===== src/rtl/muldiv.sv =====
// rtl/muldiv.sv - iterative RV32M/RV64M multiply/divide unit, one result bit per cycle
module muldiv #(
    parameter int XLEN = 32
) (
    input  logic            clk,
    input  logic            rst_n,
    input  logic            in_valid,
    output logic            in_ready,
    input  logic [XLEN-1:0] s1,
    input  logic [XLEN-1:0] s2,
    input  logic [2:0]      op,
    input  logic            kill,
    output logic            out_valid,
    input  logic            out_ready,
    output logic [XLEN-1:0] out
);
    localparam int CW = $clog2(XLEN);

    typedef enum logic [1:0] {S_IDLE, S_CALC, S_FIX, S_DONE} state_t;

    state_t            r_state;
    logic [CW-1:0]     r_cnt;
    // upper half: partial product / partial remainder; lower half: multiplier / dividend-quotient
    logic [2*XLEN-1:0] r_acc;
    logic [XLEN-1:0]   r_b;
    logic [2:0]        r_op;
    logic              r_neg_q;
    logic              r_neg_r;
    logic              r_div0;
    logic              r_ovf;

    logic              w_s1_sgn;
    logic              w_s2_sgn;
    logic              w_neg1;
    logic              w_neg2;
    logic [XLEN-1:0]   w_abs1;
    logic [XLEN-1:0]   w_abs2;
    logic [XLEN:0]     w_mul_sum;
    logic [2*XLEN-1:0] w_mul_next;
    logic [XLEN:0]     w_trial;
    logic [2*XLEN-1:0] w_div_next;
    logic [2*XLEN-1:0] w_prod;
    logic [XLEN-1:0]   w_quo;
    logic [XLEN-1:0]   w_rem;
    logic [XLEN-1:0]   w_result;

    assign in_ready = (r_state == S_IDLE);

    // operand signedness by funct3
    always_comb begin
        w_s1_sgn = 1'b0;
        w_s2_sgn = 1'b0;
        case (op)
            3'b000, 3'b001, 3'b100, 3'b110: begin
                w_s1_sgn = 1'b1;
                w_s2_sgn = 1'b1;
            end
            3'b010:  w_s1_sgn = 1'b1;
            default: ;
        endcase
    end

    assign w_neg1 = w_s1_sgn & s1[XLEN-1];
    assign w_neg2 = w_s2_sgn & s2[XLEN-1];
    assign w_abs1 = w_neg1 ? -s1 : s1;
    assign w_abs2 = w_neg2 ? -s2 : s2;

    // shift-add step: add multiplicand when multiplier lsb is set, then shift right
    assign w_mul_sum  = {1'b0, r_acc[2*XLEN-1:XLEN]} + (r_acc[0] ? {1'b0, r_b} : '0);
    assign w_mul_next = {w_mul_sum, r_acc[XLEN-1:1]};

    // restoring step: the remainder is always below the divisor, so the msb of the
    // (XLEN+1)-bit trial difference is a clean borrow indicator
    assign w_trial    = {r_acc[2*XLEN-1:XLEN], r_acc[XLEN-1]} - {1'b0, r_b};
    assign w_div_next = w_trial[XLEN] ? {r_acc[2*XLEN-2:0], 1'b0}
                                      : {w_trial[XLEN-1:0], r_acc[XLEN-2:0], 1'b1};

    // sign correction, special-case forcing and half selection
    always_comb begin
        w_prod = r_neg_q ? -r_acc : r_acc;
        w_quo  = r_neg_q ? -r_acc[XLEN-1:0] : r_acc[XLEN-1:0];
        w_rem  = r_neg_r ? -r_acc[2*XLEN-1:XLEN] : r_acc[2*XLEN-1:XLEN];
        if (r_div0) begin
            w_quo = '1;
        end else if (r_ovf) begin
            w_quo = {1'b1, {(XLEN-1){1'b0}}};
            w_rem = '0;
        end
        case (r_op)
            3'b000:                 w_result = w_prod[XLEN-1:0];
            3'b001, 3'b010, 3'b011: w_result = w_prod[2*XLEN-1:XLEN];
            3'b100, 3'b101:         w_result = w_quo;
            default:                w_result = w_rem;
        endcase
    end

    // control FSM with datapath; kill overrides accept and release
    always_ff @(posedge clk or negedge rst_n) begin
        if (!rst_n) begin
            r_state   <= S_IDLE;
            r_cnt     <= '0;
            r_acc     <= '0;
            r_b       <= '0;
            r_op      <= '0;
            r_neg_q   <= 1'b0;
            r_neg_r   <= 1'b0;
            r_div0    <= 1'b0;
            r_ovf     <= 1'b0;
            out_valid <= 1'b0;
            out       <= '0;
        end else if (kill) begin
            r_state   <= S_IDLE;
            r_cnt     <= '0;
            out_valid <= 1'b0;
        end else begin
            case (r_state)
                S_IDLE: begin
                    if (in_valid) begin
                        r_state <= S_CALC;
                        r_cnt   <= '0;
                        r_acc   <= {{XLEN{1'b0}}, w_abs1};
                        r_b     <= w_abs2;
                        r_op    <= op;
                        r_neg_q <= w_neg1 ^ w_neg2;
                        r_neg_r <= w_neg1;
                        r_div0  <= (s2 == '0);
                        r_ovf   <= (op[2] & ~op[0]) & (s1 == {1'b1, {(XLEN-1){1'b0}}}) & (&s2);
                    end
                end
                S_CALC: begin
                    r_acc <= r_op[2] ? w_div_next : w_mul_next;
                    if (r_cnt == CW'(XLEN-1)) begin
                        r_cnt   <= '0;
                        r_state <= S_FIX;
                    end else begin
                        r_cnt <= r_cnt + 1'b1;
                    end
                end
                S_FIX: begin
                    out       <= w_result;
                    out_valid <= 1'b1;
                    r_state   <= S_DONE;
                end
                default: begin
                    if (out_ready) begin
                        out_valid <= 1'b0;
                        r_state   <= S_IDLE;
                    end
                end
            endcase
        end
    end
endmodule


===== config.mk =====
export PLATFORM = asap7
export DESIGN_NAME = muldiv
export DESIGN_NICKNAME = d
export VERILOG_FILES = /design/src/rtl/muldiv.sv
export SDC_FILE = /design/constraint.sdc
export NUM_CORES = 1
export LEC_CHECK = 0
export BUFFER_PORTS_ARGS = -buffer_cell BUFx2_ASAP7_75t_R
export CAP_MARGIN = 40
export CORE_MARGIN = 1
export CORE_UTILIZATION = 30
export CORNER = TC
export CTS_BUF_LIST = BUFx16f_ASAP7_75t_R
export DETAILED_ROUTE_END_ITERATION = 16
export SYNTH_ARGS = -nofsm -noshare
export SYNTH_HDL_FRONTEND = slang
export SYNTH_SLANG_ARGS = --single-unit
export TNS_END_PERCENT = 5

===== constraint.sdc =====
# times in ps, capacitances in fF
create_clock -name clk -period 1210 [get_ports clk]
set_input_delay 60.5 -clock clk [delete_from_list [all_inputs] [get_ports clk]]
set_output_delay 60.5 -clock clk [all_outputs]
set_load 5 [all_outputs]

Word level (Yosys, flattened, before mapping)
Cells that the tools add are included.
- flip-flop bits (word level): 143
- latch bits: 0
- RAM bits: 0
- memory bits (read-only): 0
- input bits: 72
- output and inout bits: 34
- word-level logic and storage cells: 93
- memories: 0
- add/sub/neg operators: 8
- $mul: 0
- divide/modulo/power cells: 0
- magnitude comparators: 0
- equal/unequal tests: 17
- shifts and indexed selects: 0
- multiplexer cells: 29
- bitwise gates (word level): 8
- reduce and logical (&&, ||, !) cells: 20
- operators by type and width (operator ; number):
    32-bit two-way mux ; 9
    64-bit two-way mux ; 4
    32-bit negator ; 4
    64-bit case mux with 2 select lines ; 1
    32-bit case mux with 3 select lines ; 1
    64-bit negator ; 1
    32-bit by 32-bit adder with 33-bit output ; 1
    33-bit by 32-bit subtractor with 33-bit output ; 1
    32-bit == test (second input constant) ; 1
    32-bit logical NOT ; 1
    32-bit AND reduction ; 1
    5-bit two-way mux ; 3
    3-bit == test (second input constant) ; 4
    5-bit case mux with 2 select lines ; 1
    3-bit by 2-bit == test with 1-bit output (second input constant) ; 3
    3-bit AND reduction ; 3
    2-bit two-way mux ; 4
    3-bit by 1-bit == test with 1-bit output (second input constant) ; 2
    3-bit logical NOT ; 2
    2-bit case mux with 3 select lines ; 1
    2-bit AND reduction ; 3
    3-bit nonzero test ; 2
    5-bit by 1-bit adder with 5-bit output (second input constant) ; 1
    1-bit AND ; 5
    18 further kinds ; 23

Logic depth before layout (Yosys ltp)
- depth in word-level cells: 7
- depth in mapped cells: 18
- depth with buffers taken out: 13

Worst setup path before layout
No wires, ideal clock.
- path type: register to register
- from: register r_acc[0]
- to: register r_acc[61]
- setup time: 21.4 ps
- arrival time: 614.6 ps
- data required time: 1188.6 ps
- setup slack: 574.0 ps
- cell stages (with the launch flop): 19
- path buffers: 6
- period minus slack after synthesis: 636.0 ps
- cell sequence: DFFASRHQNx1 > BUFx2 > BUFx2 > BUFx2 > BUFx2 > BUFx2 > BUFx2 > OR2x2 > FAx1 > INVx1 > OR4x1 > OA21x2 > AOI21x1 > OA21x2 > NOR3x1 > OR4x1 > AND3x1 > XNOR2x2 > AO221x1
- cells in the longest elaborated chain, start to end: 4
- RTL lines (item ; line ; RTL):
    start, declared ; 24 ; logic [2*XLEN-1:0] r_acc;
    start signal, assigned ; 121 ; r_acc <= {{XLEN{1'b0}}, w_abs1};
    start signal, assigned ; 131 ; r_acc <= r_op[2] ? w_div_next : w_mul_next;
    32-bit two-way mux ; 69 ; assign w_mul_sum = {1'b0, r_acc[2*XLEN-1:XLEN]} + (r_acc[0] ? {1'b0, r_b} : '0);
    32-bit by 32-bit adder with 33-bit output ; 69 ;
    64-bit two-way mux ; 131 ;
    64-bit case mux with 2 select lines ; 116 ; case (r_state)
No other way between the ends.
A chain may end at the register's enable or synchronous reset.

Worst setup path in the final report
- from: register r_acc[0]
- to: register r_acc[62]
Same word-level chain as after synthesis.

==> run metrics <==
Routed WL between 7000 and 8000 µm; WP data arrival between 700 and 800 ps; Setup TNS Final 0 ps; num rows 108; Max-Cap Viols 0; worst min path class in2async; CP max FO 84; Final Hold Fails 0; maximum vdd drop 2240 µV; n_diodes 0; failing checks slew limit; Place WS a little under 600 ps; post-route setup slack about 520 ps; status finished with violations; cell taking the most area after synthesis DFFASRHQNx1; via/cell ratio slightly above 8; post-synthesis sequential area ratio 0.211; clock latency on the worst-skew pair 73 ps; Ports about 110; FF+latch count, synth 143; synth warn 1; # setup viols final 0; top cells by count, synth XNOR2x2 (227), AO21x1 (223), AND2x2 (162); PortBufs between 100 and 150; Synth Cell Area 257 µm²; Core Region approximately 850 µm²; Routability Congestion between 0.6 and 0.7; CTS buffer count 17; static leakage 204 nW; Synth Area per Inst 0.123 µm²; fin crit period just under 700 ps; Post-Syn Instances 2092; Final nets between 2k and 2.5k; clock-pin slew on the worst setup and hold paths between 10 and 15 ps; Netlist cell types 38; Root Buffer BUFx16f; ANT nets after route 0; Buf+Inv Stages, Crit Path 2; H-tree depth 4; critical path required time 1253 ps; pin count of the biggest net entering global routing 85; total clock sinks roughly 140; CTS resizes 0; CP delay by family, top compound AO/OA/AOI/OAI gates; pwr dens approximately 6900 nW/µm²; Initial DRT Pass Iterations 5; largest cells by area after synthesis DFFASRHQNx1 (21%), XNOR2x2 (14%), AO21x1 (7.6%); worst rel slew slack -0.108; first-pass GRT wire length 10600 µm; Total GRT Usage 0.0875; CTS Hold Bufs 0; Die X roughly 31 µm; count leader, synth XNOR2x2; fmax between 1 and 1.5 GHz; Detailed Place HPWL 5580 µm; nature of the critical path startpoint flop; 1st-iter DRT viols 559; CTS tree done; Die Span Y 31.3 µm; crit end category flop; share of cells above drive strength 1 0.404; Initial Utilization 0.302; filler instances about 4k; Setup Skew 15.6 ps; Slowest Stage Delay on Critical Path 149 ps; Max clock buf depth 2; postcts setup bufs 0; worst path cell trace BUFx6f, INVx1, AO32x1, AO21x1, AOI211x1, OA31x2, OAI21x1, AND4x1, OR5x1, AOI21x1; via count 20.7k; FFs w/ async S/R, synth 1.00; Post-synth top flop DFFASRHQNx1; GR Overflow Total 0; Final Max Slew Viols 35; number of global-route vias before repair around 18k; DR WL/cell approximately 2.9 µm; die area between 900 and 1000 µm²; RSZ-0062 raised after global routing no; area share of the largest cell type after synthesis 0.211; worst slew pin tran between 300 and 400 ps; DR DRC count 0; kind of critical path reg2reg; Period Utilization, post-route 0.571; CP max-delay cell INVx1; area delta synth->final 7.16%
layer usage:
| layer | vias up | track usage | routed length [µm] |
|---|---|---|---|
| M1 | 7424 | - | - |
| M2 | 11813 | 0.217 | 2930 |
| M3 | 1378 | 0.171 | 3460 |
| M4 | 127 | 0.0207 | 727 |
| M5 | 0 | 0.0177 | 135 |
| M6 | 0 | 0 | 0 |
| M7 | - | 0 | 0 |
worst register-to-register path, stage delays in order (launching register included):
cell         delay, ps
DFFASRHQNx1         64
BUFx6f              41
INVx1              253
AO32x1              80
AO21x1              37
AOI211x1            38
OA31x2              50
OAI21x1             19
AND4x1              22
OR5x1               51
AOI21x1             15
report_power, final:
group | switching, mW | total, mW | leakage [nW] | internal [mW]
combinational | 0.632 | 1.33 | 169 | 0.698
sequential | 0.156 | 0.385 | 25.1 | 0.230
clock | 0.0725 | 0.174 | 10.1 | 0.101
total | 0.860 | 1.89 | 204 | 1.03
cells in the final DEF (no fill, tap or decap), drive strengths merged, types with 68 or more instances in the layout:
cell       instances
XOR2              68
OA21             118
XNOR2            227
AO21             223
NOR2              96
NAND2            133
BUF              135
AND3              79
TIEHI            143
INV              167
AND2             162
DFFASRHQN        143
sequential cells by signal, indices dropped and copies added, names as in the netlist:
register and cells:
out 32, r_state 2, r_b 32, r_cnt 5, out_valid 1, r_acc 64
r_neg_r 1, r_ovf 1, r_neg_q 1, r_op 3, r_div0 1
cell type report:
type / instances / area, µm² / share of cell area
Clock buffer: 17 / 5.45 / 0.0198
Clock inverter: 14 / 1.20 / 0.00434
Inverter: 153 / 6.71 / 0.0243
Multi-Input combinational cell: 1635 / 184 / 0.670
Sequential cell: 143 / 54.2 / 0.197
Tap cell: 271 / 7.90 / 0.0287
Tie cell: 143 / 6.25 / 0.0227
Timing Repair Buffer: 118 / 9.29 / 0.0337
per-stage QoR:
stage	util	std cells	power, mW	area [µm²]	hold slack (ps)
2_1_floorplan	-	2234	1.54	263	39.3
3_3_place_gp	0.315	2462	1.69	268	66.1
3_5_place_dp	0.316	2463	1.70	269	66.9
4_1_cts	0.323	2494	1.88	275	14.1
5_1_grt	0.323	2494	1.95	275	9.13
6_report	0.323	2494	1.89	275	10.0
worst paths after layout:
path,endpoint,depth (start not counted),startpoint,slack [ps]
worst max register to register,r_acc[62],10,r_acc[0],519
worst min register to register,r_cnt[2],1,r_cnt[2],67
worst max-delay path,r_acc[62],10,r_acc[0],519
min in group clk,r_op[1],2,op[1],15
max in group asynchronous,out[16],2,rst_n,1054
worst min-delay path,r_acc[2],1,rst_n,10
logic make-up (layout without fill, tap and decap cells):
kind of cell / Yosys count / count (layout) / synth area share
flops: 143 / 143 / 0.211
other cells: 1 / 143 / 0.000170
compound gates: 635 / 635 / 0.276
xor+xnor: 295 / 295 / 0.184
fa+ha+maj: 39 / 39 / 0.0205
simple gates: 666 / 666 / 0.237
buf+inv: 313 / 302 / 0.0714
Note: power is estimated with default switching activity, not from simulation.
